**config.mk**
```make
export PLATFORM = asap7
export DESIGN_NAME = mc_ctrl_hs
export DESIGN_NICKNAME = d
export VERILOG_FILES = /design/src/rtl/mc_ctrl_pkg.sv /design/src/rtl/mc_alu_dec.sv /design/src/rtl/mc_ctrl_hs.sv
export SDC_FILE = /design/constraint.sdc
export NUM_CORES = 1
export LEC_CHECK = 0
export BUFFER_PORTS_ARGS = -buffer_cell BUFx2_ASAP7_75t_R
export CORE_MARGIN = 1.2
export CORE_UTILIZATION = 58
export CORNER = WC
export CTS_BUF_LIST = BUFx16f_ASAP7_75t_R
export DETAILED_ROUTE_END_ITERATION = 12
export GPL_ROUTABILITY_DRIVEN = 0
export MAX_ROUTING_LAYER = M5
export PLACE_DENSITY = 0.9
export SLEW_MARGIN = 20
export SYNTH_ARGS = -nofsm -noshare
export SYNTH_HDL_FRONTEND = slang
export SYNTH_SLANG_ARGS = --single-unit
```
**constraint.sdc**
```tcl
# times in ps, capacitances in fF
create_clock -name clk -period 910 [get_ports clk]
set_input_delay 91 -clock clk [delete_from_list [all_inputs] [get_ports clk]]
set_output_delay 91 -clock clk [all_outputs]
set_load 2 [all_outputs]
```
**src/rtl/mc_ctrl_pkg.sv**
```systemverilog
// ---------------------------------------------------------------------------
// mc_ctrl_pkg
// Shared definitions for the handshaked multicycle MIPS controller:
//   - opcode / funct encodings of the supported instructions
//   - FSM state encodings (FETCH=0 .. MEMWB=9, TRAP=A)
//   - ALUOp_*, NPC_*, EXT_*, GPRSel_*, WDSel_* datapath control constants
//   - is_imm_alu(): true for the I-type ALU instructions (ori/addi/lui)
// ALUOp_* constants are 3 bits wide; the top zero-extends them to ALUOP_W.
// ---------------------------------------------------------------------------
package mc_ctrl_pkg;

  // Opcodes (IR[31:26])
  localparam logic [5:0] OP_RTYPE = 6'h00;
  localparam logic [5:0] OP_J     = 6'h02;
  localparam logic [5:0] OP_JAL   = 6'h03;
  localparam logic [5:0] OP_BEQ   = 6'h04;
  localparam logic [5:0] OP_BNE   = 6'h05;
  localparam logic [5:0] OP_ADDI  = 6'h08;
  localparam logic [5:0] OP_ORI   = 6'h0D;
  localparam logic [5:0] OP_LUI   = 6'h0F;
  localparam logic [5:0] OP_LW    = 6'h23;
  localparam logic [5:0] OP_SW    = 6'h2B;

  // R-type funct codes (IR[5:0])
  localparam logic [5:0] FN_JR    = 6'h08;
  localparam logic [5:0] FN_ADDU  = 6'h21;
  localparam logic [5:0] FN_SUBU  = 6'h23;
  localparam logic [5:0] FN_AND   = 6'h24;
  localparam logic [5:0] FN_OR    = 6'h25;
  localparam logic [5:0] FN_SLT   = 6'h2A;

  // Controller states, exported on state_o for debug
  typedef enum logic [3:0] {
    S_FETCH  = 4'h0,
    S_DCD    = 4'h1,
    S_EXE    = 4'h2,
    S_WB     = 4'h3,
    S_MA     = 4'h4,
    S_MR     = 4'h5,
    S_MW     = 4'h6,
    S_BRANCH = 4'h7,
    S_JMP    = 4'h8,
    S_MEMWB  = 4'h9,
    S_TRAP   = 4'hA
  } state_e;

  // ALU operations
  localparam logic [2:0] ALUOp_ADDU = 3'd0;
  localparam logic [2:0] ALUOp_SUBU = 3'd1;
  localparam logic [2:0] ALUOp_AND  = 3'd2;
  localparam logic [2:0] ALUOp_OR   = 3'd3;
  localparam logic [2:0] ALUOp_SLT  = 3'd4;
  localparam logic [2:0] ALUOp_LUI  = 3'd5;

  // Next-PC source
  localparam logic [1:0] NPC_PC4    = 2'd0;
  localparam logic [1:0] NPC_BRANCH = 2'd1;
  localparam logic [1:0] NPC_JUMP   = 2'd2;
  localparam logic [1:0] NPC_REG    = 2'd3;

  // Immediate extension
  localparam logic [1:0] EXT_ZERO   = 2'd0;
  localparam logic [1:0] EXT_SIGNED = 2'd1;
  localparam logic [1:0] EXT_UPPER  = 2'd2;

  // Register-file write address select
  localparam logic [1:0] GPRSel_RD  = 2'd0;
  localparam logic [1:0] GPRSel_RT  = 2'd1;
  localparam logic [1:0] GPRSel_RA  = 2'd2;

  // Register-file write data select
  localparam logic [1:0] WDSel_ALU  = 2'd0;
  localparam logic [1:0] WDSel_MEM  = 2'd1;
  localparam logic [1:0] WDSel_PC   = 2'd2;

  // I-type instructions that go through EXE/WB with an immediate B operand
  function automatic logic is_imm_alu(input logic [5:0] op);
    return (op == OP_ORI) || (op == OP_ADDI) || (op == OP_LUI);
  endfunction

endpackage

```
**src/rtl/mc_alu_dec.sv**
```systemverilog
// ---------------------------------------------------------------------------
// mc_alu_dec
// Combinational instruction decoder: maps op/funct to the ALU operation used
// in EXE and flags whether the instruction is one the controller supports.
// Ports:
//   op     in  6  IR[31:26]
//   funct  in  6  IR[5:0]
//   alu_op out 3  ALUOp_* (ADDU for instructions that do not use the ALU)
//   legal  out 1  1 = supported instruction
// ---------------------------------------------------------------------------
module mc_alu_dec
  import mc_ctrl_pkg::*;
(
  input  logic [5:0] op,
  input  logic [5:0] funct,
  output logic [2:0] alu_op,
  output logic       legal
);

  // Opcode / funct lookup
  always_comb begin
    alu_op = ALUOp_ADDU;
    legal  = 1'b0;
    case (op)
      OP_RTYPE: begin
        case (funct)
          FN_ADDU: begin alu_op = ALUOp_ADDU; legal = 1'b1; end
          FN_SUBU: begin alu_op = ALUOp_SUBU; legal = 1'b1; end
          FN_AND:  begin alu_op = ALUOp_AND;  legal = 1'b1; end
          FN_OR:   begin alu_op = ALUOp_OR;   legal = 1'b1; end
          FN_SLT:  begin alu_op = ALUOp_SLT;  legal = 1'b1; end
          FN_JR:   begin alu_op = ALUOp_ADDU; legal = 1'b1; end
          default: begin alu_op = ALUOp_ADDU; legal = 1'b0; end
        endcase
      end
      OP_ORI:  begin alu_op = ALUOp_OR;   legal = 1'b1; end
      OP_ADDI: begin alu_op = ALUOp_ADDU; legal = 1'b1; end
      OP_LUI:  begin alu_op = ALUOp_LUI;  legal = 1'b1; end
      OP_BEQ,
      OP_BNE:  begin alu_op = ALUOp_SUBU; legal = 1'b1; end
      OP_LW,
      OP_SW,
      OP_J,
      OP_JAL:  begin alu_op = ALUOp_ADDU; legal = 1'b1; end
      default: begin alu_op = ALUOp_ADDU; legal = 1'b0; end
    endcase
  end

endmodule

```
**src/rtl/mc_ctrl_hs.sv**
```systemverilog
// ---------------------------------------------------------------------------
// mc_ctrl_hs
// Multicycle MIPS control FSM with instruction/data memory ready handshakes
// and a retired-instruction counter. Outputs are decoded combinationally from
// the current state (plus zero / imem_rdy / dmem_rdy).
// Parameters: ALUOP_W (alu_op width), CNT_W (retired_cnt width).
// Ports:
//   clk, rst               clock, synchronous active-high reset
//   zero                   ALU zero flag for beq/bne
//   op, funct              IR fields
//   imem_rdy, dmem_rdy     memory completion handshakes
//   imem_req, dmem_req     memory requests
//   pc_wr, ir_wr, rf_wr, dm_wr   datapath write enables
//   ext_op, alu_op, npc_op, gpr_sel, wd_sel, b_sel   datapath selects
//   state_o                current state (debug)
//   retired_cnt            completed instructions, wrapping
//   trap                   illegal-instruction pulse (only with MC_CTRL_TRAP_EN)
// Build option: define MC_CTRL_TRAP_EN to add the TRAP state and trap port;
// otherwise unsupported instructions return DCD -> FETCH silently.
// ---------------------------------------------------------------------------
module mc_ctrl_hs
  import mc_ctrl_pkg::*;
#(
  parameter int ALUOP_W = 5,
  parameter int CNT_W   = 32
) (
  input  logic               clk,
  input  logic               rst,
  input  logic               zero,
  input  logic [5:0]         op,
  input  logic [5:0]         funct,
  input  logic               imem_rdy,
  input  logic               dmem_rdy,
  output logic               imem_req,
  output logic               dmem_req,
  output logic               pc_wr,
  output logic               ir_wr,
  output logic               rf_wr,
  output logic               dm_wr,
  output logic [1:0]         ext_op,
  output logic [ALUOP_W-1:0] alu_op,
  output logic [1:0]         npc_op,
  output logic [1:0]         gpr_sel,
  output logic [1:0]         wd_sel,
  output logic               b_sel,
  output logic [3:0]         state_o,
  output logic [CNT_W-1:0]   retired_cnt
`ifdef MC_CTRL_TRAP_EN
  ,
  output logic               trap
`endif
);

  // Where DCD sends an unsupported instruction
`ifdef MC_CTRL_TRAP_EN
  localparam state_e ILLEGAL_NEXT = S_TRAP;
`else
  localparam state_e ILLEGAL_NEXT = S_FETCH;
`endif

  state_e           state_r;
  state_e           next_s;
  logic [CNT_W-1:0] cnt_r;
  logic             retire_s;
  logic [2:0]       dec_alu_s;
  logic             legal_s;
  logic             is_r_s;

  mc_alu_dec u_alu_dec (
    .op     (op),
    .funct  (funct),
    .alu_op (dec_alu_s),
    .legal  (legal_s)
  );

  assign is_r_s      = (op == OP_RTYPE);
  assign state_o     = state_r;
  assign retired_cnt = cnt_r;

  // State register and retired-instruction counter
  always_ff @(posedge clk) begin
    if (rst) begin
      state_r <= S_FETCH;
      cnt_r   <= {CNT_W{1'b0}};
    end else begin
      state_r <= next_s;
      if (retire_s) begin
        cnt_r <= cnt_r + CNT_W'(1);
      end
    end
  end

  // Next-state and datapath control decode
  always_comb begin
    next_s   = state_r;
    retire_s = 1'b0;
    imem_req = 1'b0;
    dmem_req = 1'b0;
    pc_wr    = 1'b0;
    ir_wr    = 1'b0;
    rf_wr    = 1'b0;
    dm_wr    = 1'b0;
    ext_op   = EXT_ZERO;
    alu_op   = ALUOP_W'(ALUOp_ADDU);
    npc_op   = NPC_PC4;
    gpr_sel  = GPRSel_RD;
    wd_sel   = WDSel_ALU;
    b_sel    = 1'b0;
`ifdef MC_CTRL_TRAP_EN
    trap     = 1'b0;
`endif
    case (state_r)
      S_FETCH: begin
        // PC+4 and IR load happen on the same edge the fetch completes
        imem_req = 1'b1;
        pc_wr    = imem_rdy;
        ir_wr    = imem_rdy;
        if (imem_rdy) begin
          next_s = S_DCD;
        end else begin
          next_s = S_FETCH;
        end
      end
      S_DCD: begin
        if (!legal_s) begin
          next_s = ILLEGAL_NEXT;
        end else begin
          case (op)
            OP_RTYPE: begin
              if (funct == FN_JR) begin
                next_s = S_JMP;
              end else begin
                next_s = S_EXE;
              end
            end
            OP_ORI, OP_ADDI, OP_LUI: next_s = S_EXE;
            OP_LW, OP_SW:            next_s = S_MA;
            OP_BEQ, OP_BNE:          next_s = S_BRANCH;
            OP_J, OP_JAL:            next_s = S_JMP;
            default:                 next_s = ILLEGAL_NEXT;
          endcase
        end
      end
      S_EXE: begin
        alu_op = ALUOP_W'(dec_alu_s);
        b_sel  = is_imm_alu(op);
        case (op)
          OP_ADDI: ext_op = EXT_SIGNED;
          OP_LUI:  ext_op = EXT_UPPER;
          default: ext_op = EXT_ZERO;
        endcase
        next_s = S_WB;
      end
      S_WB: begin
        rf_wr    = 1'b1;
        wd_sel   = WDSel_ALU;
        if (is_imm_alu(op)) begin
          gpr_sel = GPRSel_RT;
        end else begin
          gpr_sel = GPRSel_RD;
        end
        retire_s = 1'b1;
        next_s   = S_FETCH;
      end
      S_MA: begin
        ext_op = EXT_SIGNED;
        b_sel  = 1'b1;
        alu_op = ALUOP_W'(ALUOp_ADDU);
        if (op == OP_LW) begin
          next_s = S_MR;
        end else begin
          next_s = S_MW;
        end
      end
      S_MR: begin
        dmem_req = 1'b1;
        if (dmem_rdy) begin
          next_s = S_MEMWB;
        end else begin
          next_s = S_MR;
        end
      end
      S_MEMWB: begin
        rf_wr    = 1'b1;
        gpr_sel  = GPRSel_RT;
        wd_sel   = WDSel_MEM;
        retire_s = 1'b1;
        next_s   = S_FETCH;
      end
      S_MW: begin
        // Write strobe stays up for the whole access, including wait cycles
        dmem_req = 1'b1;
        dm_wr    = 1'b1;
        if (dmem_rdy) begin
          retire_s = 1'b1;
          next_s   = S_FETCH;
        end else begin
          next_s   = S_MW;
        end
      end
      S_BRANCH: begin
        npc_op = NPC_BRANCH;
        ext_op = EXT_SIGNED;
        alu_op = ALUOP_W'(ALUOp_SUBU);
        if (op == OP_BNE) begin
          pc_wr = ~zero;
        end else begin
          pc_wr = zero;
        end
        retire_s = 1'b1;
        next_s   = S_FETCH;
      end
      S_JMP: begin
        pc_wr = 1'b1;
        if (is_r_s) begin
          npc_op = NPC_REG;
        end else if (op == OP_JAL) begin
          npc_op  = NPC_JUMP;
          rf_wr   = 1'b1;
          gpr_sel = GPRSel_RA;
          wd_sel  = WDSel_PC;
        end else begin
          npc_op = NPC_JUMP;
        end
        retire_s = 1'b1;
        next_s   = S_FETCH;
      end
`ifdef MC_CTRL_TRAP_EN
      S_TRAP: begin
        trap   = 1'b1;
        next_s = S_FETCH;
      end
`endif
      default: begin
        next_s = S_FETCH;
      end
    endcase
  end

endmodule

```
== After elaboration in Yosys (flattened, before gate mapping) ==
Index checks and enable logic that the tools add are counted.
Word-level totals
  register bits after elaboration: 36
  latch bits: 0
  RAM bits: 0
  memory bits (read-only): 0
  output and inout bits: 56
  logic and storage cells: 76
  memories: 0
Cells by class
  add/sub/neg operators: 1
  multipliers: 0
  divide/modulo/power cells: 0
  $lt $le $gt $ge: 0
  equality and inequality tests: 24
  shift operators: 0
  mux-type cells: 34
  bitwise gates (word level): 1
  reductions and logical operators: 14
Operator list (count)
  6-bit == test, second input constant: 7
  32-bit by 1-bit adder with 32-bit output, second input constant: 1
  6-bit by 4-bit == test with 1-bit output, second input constant: 4
  3-bit one-hot mux with 4 select lines: 2
  4-bit one-hot mux with 6 select lines: 1
  4-bit one-hot mux with 5 select lines: 1
  4-bit by 3-bit == test with 1-bit output, second input constant: 4
  2-bit one-hot mux with 2 select lines: 4
  6-bit by 2-bit == test with 1-bit output, second input constant: 2
  6-bit by 3-bit == test with 1-bit output, second input constant: 2
  1-bit two-way mux: 12
  4-bit two-way mux: 3
  2-bit OR reduction: 6
  9-bit OR reduction: 1
  4-bit by 2-bit == test with 1-bit output, second input constant: 2
  4-bit == test, second input constant: 2
  1-bit one-hot mux with 2 select lines: 4
  6-bit logical NOT: 1
  2-bit two-way mux: 3
  2-bit one-hot mux with 3 select lines: 1
  3-bit one-hot mux with 2 select lines: 1
  6-bit OR reduction: 1
  4-bit by 1-bit == test with 1-bit output, second input constant: 1
  4-bit logical NOT: 1
  6 further kinds: 7

== Logic depth before layout (Yosys ltp) ==
Gate-level depths: netlist of run 1.
  word-level depth: 6
  gate-level depth with buffers: 8

== Hierarchy ==
From an unflattened synthesis of run 1, not the netlist that was laid out.
Unflattened totals
  cells, all modules: 371
  area, all modules: 40.722 um^2
By module, submodules not included
  mc_ctrl_hs: instances 1, cells an instance 332, area an instance 37.514 um^2, sequential area each 10.498 um^2
  mc_alu_dec: instances 1, cells an instance 39, area an instance 3.208 um^2, sequential area each 0.000 um^2

== Worst setup path after synthesis of run 1 ==
No wires, ideal clock.
  kind: register to register
  start: reg cnt_r[2] (netlist: retired_cnt[2])
  end: reg cnt_r[23] (netlist: retired_cnt[23])
  library setup time: 30.0 ps
  arrival: 423.0 ps
  required time: 880.0 ps
  path slack: 457.0 ps
  stages on the path, launching flop included: 7
  path buffers: 0
  period minus slack after synthesis: 453.0 ps
  path through: DFFHQNx1 > OR3x1 > OR4x2 > OR2x2 > OR3x1 > OR4x1 > AOI21x1
Between the ends
  longest elaborated chain between the ends: 1
Ends and longest elaborated chain
  start: declaration: line mc_ctrl_hs.sv:63  | logic [CNT_W-1:0] cnt_r;
  start signal: assignment: line mc_ctrl_hs.sv:84  | cnt_r <= {CNT_W{1'b0}};
  start signal: assignment: line mc_ctrl_hs.sv:88  | cnt_r <= cnt_r + CNT_W'(1);
  32-bit by 1-bit adder with 32-bit output: line mc_ctrl_hs.sv:88
Every way passes these cells.
A chain may end at the register's enable or synchronous reset.

== Worst setup path in the final report of run 1 ==
  start: reg state_r[1] (netlist: state_o[1])
  end: out alu_op[2]
Between the ends
  longest elaborated chain between the ends: 2
Ends and longest elaborated chain
  start: declaration: line mc_ctrl_hs.sv:61  | state_e state_r;
  start signal: assignment: line mc_ctrl_hs.sv:86  | state_r <= next_s;
  4-bit by 3-bit == test with 1-bit output or 4-bit by 2-bit == test with 1-bit output (tied branches): line mc_ctrl_hs.sv:112  | case (state_r)
  3-bit one-hot mux with 2 select lines *: line mc_ctrl_hs.sv:112
  end: declaration: line mc_ctrl_hs.sv:41  | output logic [ALUOP_W-1:0] alu_op,
Every way passes the cells marked *; elsewhere a longest branch is shown, timed or not.

==> summary.md, run 1 <==
| Metric | Value |
|---|---|
| Sink Count | `36` |
| Final hold viol count | `0` |
| Vias in the first global route | `2662` |
| Post-DP HPWL | `560 um` |
| Crit end category | `primary output` |
| Clock Skews | `3.42 ps` |
| Worst rel slew slack | `0.511` |
| Worst path cell trace | `INVx2, AND3x1, AND4x1, AO32x1, BUFx2` |
| Mapped Area | `34.0 um^2` |
| First-iteration detailed-routing DRC count | `50` |
| Die Wd | `10.1 um` |
| CTS Buf Count | `5` |
| Setup_tns | `0 ps` |
| Core Footprint | `55.1 um^2` |
| Initial Utilization | `0.617` |
| Power, Total | `89.2 uW` |
| First-pass GRT wire length | `1.13 mm` |
| Synth top area cells | `DFFHQNx1 (31%), OR3x1 (7.5%), AND3x1 (7.2%), AND2x2 (6.9%), INVx1 (5.9%)` |
| Top-area cell type share of the netlist area | `0.309` |
| M2 WL | `269 um` |
| Design Area, Final | `40.9 um^2` |
| Final nets | `380` |
| Maxcap violations | `0` |
| Routed wl M3 | `326 um` |
| Fmax | `1930 MHz` |
| Via total after detailed routing | `2783` |
| # fillers | `299` |
| Synthesized flop and latch total | `36` |
| Post-CTS Setup Bufs | `0` |
| Cell area after placement | `39.2 um^2` |
| Most common cell in the netlist | `INVx1` |
| CP max FO | `9` |
| Overall routing resource usage | `0.111` |
| Status | `finished, final reports clean` |
| Post-layout min period | `517 ps` |
| Setup Crit Path Kind | `reg2out` |
| Port Buf Inserts | `70` |
| Top_reg_cell synth | `DFFHQNx1` |
| Crit path largest cell delay | `118 ps` |
| DR WL M4 | `70 um` |
| Worst setup SP type | `flop` |
| Synth cell count leaders | `INVx1 (46), DFFHQNx1 (36), OR3x1 (29)` |
| Area leader, netlist | `DFFHQNx1` |
| CTS tree | `built` |
| Remaining Overflow, GRT | `0` |
| Asr flop ratio synth | `0` |
| Share of layout cells above drive strength 1 | `0.383` |
| Pin count of the biggest net entering global routing | `30` |
| Routed Antenna Nets | `0` |
| H-tree levels | `2` |
| # rows | `27` |
| Worst path arrival time | `426 ps` |
| N_diodes | `0` |
| Power per cell area | `2180 mW/mm^2` |
| Post-Route WL | `703 um` |
| CTS root buf | `BUFx16f` |
| Hold Crit Class | `in2reg` |
| Slew @ Worst Pin | `157 ps` |
| First-pass DRT Iterations | `4` |
| Clock slew at reported path FFs | `14 ps` |
| CTS resizes | `0` |
| WP data required | `819 ps` |
| Num ports | `73` |
| P_leak | `606 nW` |
| Cells after Synth | `304` |
| Die height | `10.1 um` |
| Full die area | `101 um^2` |
| Synth warnings | `1` |
| Area growth syn-to-layout | `20.5%` |
| Vias per inst | `6.67` |
| RSZ-0062 raised after global routing | `false` |
| Hold_buf cts | `0` |
| Final setup fails | `0` |
| Period utilization | `0.568` |
| DRC | `0` |
| Final Max Tran Viols | `0` |
| Synth Area per Inst | `0.112 um^2` |
| Sequential fraction of the synthesis area | `0.309` |
| Maximum vdd ir drop | `1.29 mV` |
| Worst-Skew Late Latency | `55 ps` |
| Clk buf depth | `2` |
| Avg WL per Cell | `1.69 um` |
| Slowest-stage cell, CP | `DFFHQNx1` |
| Distinct cells, synth | `28` |
metal layers:
| metal | part of all wire | vias up | track usage |
|---|---|---|---|
| M2 | 0.38 | 1405 | 0.189 |
| M1 | - | 1133 | - |
| M3 | 0.46 | 205 | 0.165 |
| M4 | 0.10 | 40 | 0.0276 |
| M5 | 0.051 | 0 | 0.0316 |
| M7 | 0 | - | - |
| M6 | 0 | 0 | - |
through the flow:
step | std cells | setup slack (ps) | util | hold slack, ps
global route | 417 | 387 | 0.743 | 68.8
finish | 417 | 393 | 0.743 | 67.4
CTS | 417 | 398 | 0.743 | 67.6
floorplan | 305 | 457 | - | 85.2
detailed placement | 410 | 409 | 0.712 | 95.0
global placement | 410 | 421 | 0.712 | 92.4
power breakdown:
group | switching [mW] | internal [mW]
Combinational | 0.00344 | 0.00283
Clock | 0.0147 | 0.0299
Sequential | 0.000265 | 0.0374
Total | 0.0184 | 0.0702
placed cells by master (no fill, tap or decap):
cell type / n
AND2x2: 27
AND3x1: 28
AND4x1: 4
AND5x1: 1
AO21x1: 13
AO221x1: 2
AO32x1: 3
AOI21x1: 9
BUFx16f: 5
BUFx2: 71
DFFHQNx1: 36
INVx1: 47
INVx2: 4
NAND2x1: 9
NOR2x1: 11
NOR3x1: 1
OA211x2: 6
OA21x2: 10
OAI21x1: 11
OR2x2: 6
OR3x1: 29
OR3x2: 1
OR4x1: 10
OR4x2: 1
OR5x1: 6
TIELOx1: 2
XNOR2x1: 2
XNOR2x2: 8
path summary, 6_finish.rpt:
check,start,to,slack (ps),depth (start not counted)
min reg2reg,retired_cnt[16],retired_cnt[16],95,1
min,rst,retired_cnt[21],67,2
max,state_o[1],alu_op[2],393,5
max reg2reg,state_o[1],retired_cnt[16],408,5
logic make-up after synthesis:
| group | after synthesis | share of synthesized area |
|---|---|---|
| other | 1 | 0.00129 |
| AND/OR/NAND/NOR | 134 | 0.360 |
| buffers and inverters | 69 | 0.110 |
| flip-flops | 36 | 0.309 |
| XOR/XNOR | 10 | 0.0480 |
| AO/OA/AOI/OAI | 54 | 0.172 |
layout make-up:
class                   instances  area, um^2  share of cell area
multi-input cells             198        19.7               0.481
flip-flops and latches         36        10.5               0.256
repair buffers                 71        5.18               0.126
inverters                      49        2.19              0.0534
clock buffers                   5        1.60              0.0392
well taps                      54        1.57              0.0385
clock inverters                 2       0.102             0.00249
tie cells                       2      0.0875             0.00214
critical path: cells and delay by family (launching register included):
family / cells / cell delay (ps)
AND/OR/NAND/NOR: 2 / 136
AO/OA/AOI/OAI: 1 / 46
flip-flops: 1 / 118
buffers and inverters: 2 / 71
flip-flops by register name, indices dropped and copies added (netlist names):
name	count
retired_cnt	32
state_o	4
Power figures use the tool's default switching activity.
==> run 2: changes to the inputs <==
- CORE_UTILIZATION: 58 -> 48
- PLACE_DENSITY: 0.9 -> 0.81
- clock period: 910 -> 420 ps (I/O delays scaled with it)
==> run 2 against run 1 <==
Compared with the run above: critical path depth up 2; clock power up 120%; die area up 16%; worst hold slack worse by 49 ps.
==> summary.md, run 2 (synthesis results as in run 1) <==
| Metric | Value |
|---|---|
| Status | `finished, final reports clean` |
| CP max FO | `4 (-5)` |
| Psw | `40.9 uW (+120%)` |
| Worst rel slew slack | `0.573 (+0.0622)` |
| CTS Buf Count | `5 (unchanged)` |
| Worst setup SP type | `flop` |
| Final setup fails | `0 (unchanged)` |
| Vias in the first global route | `2915 (+9.5%)` |
| Critical R2R Launch | `retired_cnt[14]` |
| Critical path's most frequent cell | `BUFx3` |
| Sink Count | `36 (unchanged)` |
| Cell area after placement | `42.4 um^2 (+8.1%)` |
| Crit path largest cell delay | `97 ps (-21 ps)` |
| Clock slew at reported path FFs | `15 ps (about the same)` |
| P_leak | `720 nW (+19%)` |
| Die Wd | `10.8 um (+7.6%)` |
| Port Buf Inserts | `70 (unchanged)` |
| Clk buf depth | `2 (unchanged)` |
| CTS root buf | `BUFx16f` |
| Slowest-stage cell, CP | `DFFHQNx1` |
| Final Max Tran Viols | `0 (unchanged)` |
| Hold Crit Class | `in2reg` |
| WP data required | `378 ps (-441 ps)` |
| Fmax | `2390 MHz` |
| Non-filler cells, final | `474 (+14%)` |
| Worst reg-to-reg setup slack | `6 ps (-402 ps)` |
| Area of the multi-input gates | `20.0 um^2 (+1.3%)` |
| Via total after detailed routing | `3062 (+10%)` |
| RR Endpoint | `retired_cnt[31]` |
| Clock Skews | `3.26 ps (-0.162 ps)` |
| Setup Crit Path Kind | `reg2out` |
| Logic pwr share | `0.078 (+0.002)` |
| Maximum vdd ir drop | `2.93 mV (+130%)` |
| M2 WL | `301 um (+12%)` |
| Power, Total | `195 uW (+120%)` |
| Design Area, Final | `45.4 um^2 (+11%)` |
| Slew @ Worst Pin | `137 ps (-19.9 ps)` |
| N_diodes | `0 (unchanged)` |
| Share of layout cells above drive strength 1 | `0.466 (+0.0833)` |
| Pint | `153 uW (+120%)` |
| Period utilization | `0.996` |
| RSZ-0062 raised after global routing | `true` |
| # rows | `30 (+11%)` |
| Worst path cell trace | `INVx2, BUFx6f, AND3x1, BUFx3, AND4x1, AO21x1, BUFx3` |
| Core Footprint | `67.8 um^2 (+23%)` |
| Worst path arrival time | `376 ps (-50 ps)` |
| Worst-Skew Late Latency | `55 ps (about the same)` |
| DP Cell Count | `456 (+11%)` |
| Hold_sp | `rst` |
| Full die area | `117 um^2 (+16%)` |
| H-tree levels | `2 (unchanged)` |
| Max reg flops | `32 (unchanged)` |
| Crit end category | `primary output` |
| Post-DP HPWL | `601 um (+7.5%)` |
| Post-layout min period | `418 ps` |
| Worst reg-to-reg path cell count | `6 (+1)` |
| Commonest cells after routing, fill and taps aside | `BUFx2 (105), INVx1 (47), DFFHQNx1 (36)` |
| Routed Antenna Nets | `0 (unchanged)` |
| Worst Hold End | `retired_cnt[28]` |
| Switching part of the total | `0.210 (+0.00345)` |
| Clock share of power | `0.505 (+0.004)` |
| Maxcap violations | `0 (unchanged)` |
| Final nets | `430 (+13%)` |
| Remaining Overflow, GRT | `0 (unchanged)` |
| Commonest non-fill, non-tap cell in the layout | `BUFx2` |
| Share of power burned in registers | `0.417 (-0.007)` |
| Initial Utilization | `0.501 (-0.115)` |
| First-iteration detailed-routing DRC count | `68 (+36%)` |
| Num ports | `73 (unchanged)` |
| Vias per inst | `6.46 (-3.2%)` |
| Power per cell area | `4290 mW/mm^2 (+97%)` |
| # fillers | `360 (+20%)` |
| Avg WL per Cell | `1.61 um (-4.4%)` |
| Hold_buf cts | `0 (unchanged)` |
| Area growth syn-to-layout | `33.7%` |
| Hold Path Stages | `2 (unchanged)` |
| Routed wl M3 | `348 um (+6.7%)` |
| CTS tree | `built` |
| DR WL M4 | `74 um (+5.7%)` |
| Post-Route WL | `764 um (+8.7%)` |
| Final hold slack | `18.1 ps (-49.3 ps)` |
| DRC | `0 (unchanged)` |
| Reg area | `10.5 um^2 (unchanged)` |
| Final hold viol count | `0 (unchanged)` |
| Util after Layout | `0.670 (-0.0725)` |
| Die height | `10.8 um (+7.6%)` |
| First-pass GRT wire length | `1.22 mm (+7.6%)` |
| Overall routing resource usage | `0.104 (-0.00706)` |
| Pin count of the biggest net entering global routing | `26 (-13%)` |
| First-pass DRT Iterations | `3 (-1)` |
[run 2: power groups by stage]
stage                     combinational [mW]  clock [mW]  sequential, mW
after global placement                0.0144           0          0.0833
after floorplan                       0.0104           0          0.0832
after global routing                  0.0158       0.102          0.0813
final                                 0.0151      0.0985          0.0814
after CTS                             0.0150      0.0986          0.0814
after detailed placement              0.0146           0          0.0833
[run 2: worst max path at each step]
stage	from	to	cells after the start
3_3_place_gp	retired_cnt[0]	retired_cnt[29]	6
3_5_place_dp	retired_cnt[2]	retired_cnt[29]	6
6_report	state_o[1]	alu_op[1]	7
2_1_floorplan	retired_cnt[2]	retired_cnt[23]	6
5_1_grt	state_o[1]	alu_op[1]	7
4_1_cts	state_o[1]	alu_op[2]	6
[run 2: area by class of cell]
cell class	instances	area share
Clock buffer	5	0.0353
Clock inverter	3	0.00385
Inverter	49	0.0481
Multi-Input combinational cell	198	0.440
Sequential cell	36	0.231
Tap cell	60	0.0385
Tie cell	2	0.00192
Timing Repair Buffer	121	0.202
[run 2: repair_timing]
action / CTS / global route
pin swaps: 6 / 10
gates resized for setup: 15 / 5
setup endpoints to repair: 13 / 13
setup buffers: 6 / 4
[run 2: per-stage QoR]
step / setup slack, ps / setup TNS, ps
after global placement: -2.45 / -3.89
after global routing: -11.4 / -47.1
after floorplan: -31.6 / -301
final: 1.85 / 0
after detailed placement: -14.3 / -58.9
after CTS: -1.39 / -1.86
[run 2: metal layers]
metal,vias up,part of all wire,global-route usage
M7,-,0,-
M2,1589,0.39,0.178
M3,194,0.46,0.152
M6,0,0,-
M5,0,0.051,0.0316
M1,1234,-,-
M4,45,0.097,0.0255
[run 2: worst max-delay path: cells and delay by family, from the launching register on]
kind / cells / cell delay, ps
AND/OR/NAND/NOR: 2 / 84
flip-flops: 1 / 97
AO/OA/AOI/OAI: 1 / 26
buffers and inverters: 4 / 113
==> run 3: changes to the inputs <==
- CORE_UTILIZATION: 48 -> 50
- PLACE_DENSITY: 0.81 -> 0.82
- SETUP_SLACK_MARGIN: unset -> 40.0
- SYNTH_HIERARCHICAL: unset -> 1
- SYNTH_MINIMUM_KEEP_SIZE: unset -> 0
==> run 3 against run 2 <==
Compared with the run above: clock power rose by 15%; sequential power about the same; clock skew increased by 0.51 ps; first-iteration DRC count shrank 4.4%; sequential share of layout area shrank 4.6 points; setup slack better by 12 ps; final cell count increased by 20%; synthesized area increased by 20%; final area up 25%; total power is 10% higher; synthesized cell count is 22% higher; largest power group unchanged.
==> summary.md, run 3 <==
| Metric | Value |
|---|---|
| Status | `finished, final reports clean` |
| Final hold slack | `68.1 ps (+50.0 ps)` |
| WP data required | `378 ps (about the same)` |
| Commonest non-fill, non-tap cell in the layout | `BUFx2` |
| Clock slew at reported path FFs | `14 ps (about the same)` |
| Hold Crit Class | `in2reg` |
| First-iteration detailed-routing DRC count | `65 (-4.4%)` |
| Power per cell area | `3800 mW/mm^2 (-11%)` |
| RSZ-0062 raised after global routing | `true` |
| Top-area cell type share of the netlist area | `0.258 (-0.0511)` |
| Worst-Skew Late Latency | `56 ps (about the same)` |
| First-pass DRT Iterations | `3 (unchanged)` |
| Sink Count | `36 (unchanged)` |
| P_leak | `870 nW (+21%)` |
| Port Buf Inserts | `70 (unchanged)` |
| Most common cell in the netlist | `INVx1` |
| Final nets | `523 (+22%)` |
| Post-DP HPWL | `715 um (+19%)` |
| Max reg flops | `32 (unchanged)` |
| Worst setup SP type | `flop` |
| Remaining Overflow, GRT | `0 (unchanged)` |
| Post-Route WL | `1.06 mm (+39%)` |
| M2 WL | `381 um (+27%)` |
| First-pass GRT wire length | `1.61 mm (+32%)` |
| Worst reg-to-reg setup slack | `27 ps (+21 ps)` |
| Hold_sp | `dmem_rdy` |
| Hold_buf cts | `0 (unchanged)` |
| Period utilization | `0.967 (-0.0289)` |
| Share of layout cells above drive strength 1 | `0.485 (+0.0190)` |
| Worst rel slew slack | `0.354 (-0.218)` |
| M4 Usage GRT | `0.0224 (-0.00310)` |
| Routed Antenna Nets | `0 (unchanged)` |
| Synthesized flop and latch total | `36 (unchanged)` |
| Setup Crit Path Kind | `reg2out` |
| Gr busiest metal | `M2` |
| Commonest cells after routing, fill and taps aside | `BUFx2 (127), INVx1 (55), DFFHQNx1 (36)` |
| H-tree levels | `2 (unchanged)` |
| Crit path largest cell delay | `97 ps (about the same)` |
| Die height | `11.4 um (+5.6%)` |
| Cells after Synth | `371 (+22%)` |
| Synth Area per Inst | `0.110 um^2 (-1.8%)` |
| DRC | `0 (unchanged)` |
| Worst path arrival time | `364 ps (-12 ps)` |
| Area growth syn-to-layout | `39.0%` |
| Mapped Area | `40.7 um^2 (+20%)` |
| Critical R2R Launch | `state_o[3]` |
| Distinct cells, synth | `35 (+25%)` |
| Vias per inst | `6.99 (+8.1%)` |
| Synth cell count leaders | `INVx1 (60), DFFHQNx1 (36), AO21x1 (33)` |
| Slew @ Worst Pin | `207 ps (+69.9 ps)` |
| GR Layer Usage M3 | `0.182 (+0.0295)` |
| Via total after detailed routing | `3989 (+30%)` |
| Maximum vdd ir drop | `2.82 mV (-3.5%)` |
| Top_reg_cell synth | `DFFHQNx1` |
| Vias in the first global route | `3638 (+25%)` |
| Final Max Tran Viols | `0 (unchanged)` |
| Num ports | `73 (unchanged)` |
| Area leader, netlist | `DFFHQNx1` |
| Core Footprint | `77.4 um^2 (+14%)` |
| Routed wl M3 | `527 um (+51%)` |
| Final hold viol count | `0 (unchanged)` |
| CTS Buf Count | `5 (unchanged)` |
| # fillers | `362 (+0.56%)` |
| Final setup fails | `0 (unchanged)` |
| Avg WL per Cell | `1.86 um (+16%)` |
| Slowest-stage cell, CP | `DFFHQNx1` |
| Sequential fraction of the synthesis area | `0.258 (-0.0511)` |
| Synth warnings | `33 (+32)` |
| CTS root buf | `BUFx16f` |
| Hold Path Stages | `3 (+1)` |
| Maxcap violations | `0 (unchanged)` |
| Post-layout min period | `406 ps (-12.1 ps)` |
| N_diodes | `0 (unchanged)` |
| Reg area | `10.5 um^2 (unchanged)` |
| Post-route setup slack | `14.0 ps (+12.1 ps)` |
| # rows | `32 (+6.7%)` |
| Asr flop ratio synth | `0 (unchanged)` |
| RR Endpoint | `retired_cnt[18]` |
| Fmax | `2460 MHz (+3.0%)` |
| Place WS | `-5.71 ps (+8.63 ps)` |
| Worst Hold End | `state_o[3]` |
| CP max FO | `4 (unchanged)` |
| Clk buf depth | `2 (unchanged)` |
| M2 usage | `0.202 (+0.0236)` |
| DR WL M4 | `110 um (+49%)` |
| Area of the multi-input gates | `26.1 um^2 (+31%)` |
| Worst path cell trace | `INVx2, AND3x4, AND2x4, AND4x2, OR2x2, BUFx3` |
| Pin count of the biggest net entering global routing | `21 (-19%)` |
| Full die area | `131 um^2 (+12%)` |
| Initial Utilization | `0.526 (+0.0245)` |
| CTS tree | `built` |
| Die Wd | `11.4 um (+5.6%)` |
| Worst reg-to-reg path cell count | `7 (+1)` |
| Synth top area cells | `DFFHQNx1 (26%), AO21x1 (7.1%), INVx1 (6.4%), NOR2x1 (6.0%), OR3x1 (5.4%)` |
| Crit end category | `primary output` |
| Overall routing resource usage | `0.116 (+0.0128)` |
| Clock Skews | `3.77 ps (+0.509 ps)` |
run 3: cell families after synthesis:
kind of cell | synth area share
other | 0.00107
AO/OA/AOI/OAI | 0.212
AND/OR/NAND/NOR | 0.381
buffers and inverters | 0.132
XOR/XNOR | 0.0158
flip-flops | 0.258
run 3: metal layers:
layer | up-vias | share of wire
M7 | - | 0
M6 | 0 | 0
M5 | 0 | 0.041
M4 | 44 | 0.10
M3 | 313 | 0.50
M2 | 2072 | 0.36
M1 | 1560 | -
run 3: through the flow:
stage / util / instances / setup TNS, ps / total power [mW] / area, um^2
final: 0.731 / 571 / 0 / 0.215 / 56.6
after global routing: 0.731 / 571 / 0 / 0.219 / 56.6
after CTS: 0.712 / 559 / 0 / 0.214 / 55.1
after detailed placement: 0.648 / 524 / -7.70 / 0.102 / 50.2
after global placement: 0.648 / 524 / -0.0369 / 0.102 / 50.2
after floorplan: - / 372 / -11.7 / 0.0956 / 42.3
run 3: critical path: cells and delay by family, from the launching register on:
kind	cells	cell delay, ps
flops	1	97
simple gates	4	161
buf+inv	2	50
run 3: worst max path at each step:
stage	start	to	slack, ps
2_1_floorplan	retired_cnt[23]	retired_cnt[30]	-10
3_3_place_gp	op[5]	state_o[1]	-0.04
3_5_place_dp	op[5]	state_o[1]	-6
4_1_cts	state_o[2]	ext_op[0]	20
5_1_grt	state_o[1]	ext_op[0]	6
6_report	state_o[3]	rf_wr	14
run 3: power breakdown:
part / total (mW) / switching [mW] / internal [mW]
Sequential: 0.0812 / 0.000174 / 0.0809
Combinational: 0.0206 / 0.0109 / 0.00895
Clock: 0.113 / 0.0353 / 0.0780
Total: 0.215 / 0.0464 / 0.168
run 3: layout make-up:
class	count	area share
Timing Repair Buffer	160	0.229
Inverter	63	0.0525
Clock inverter	2	0.00232
Tap cell	64	0.0330
Clock buffer	6	0.0340
Multi-Input combinational cell	238	0.462
Sequential cell	36	0.185
Tie cell	2	0.00155
run 3: what timing repair did:
| action | 4_1_cts | 5_1_grt |
|---|---|---|
| pin swaps | 11 | 13 |
| setup buffers | 25 | 11 |
| gates cloned | 2 | 1 |
| setup endpoints to repair | 29 | 37 |
| gates resized for setup | 35 | 16 |
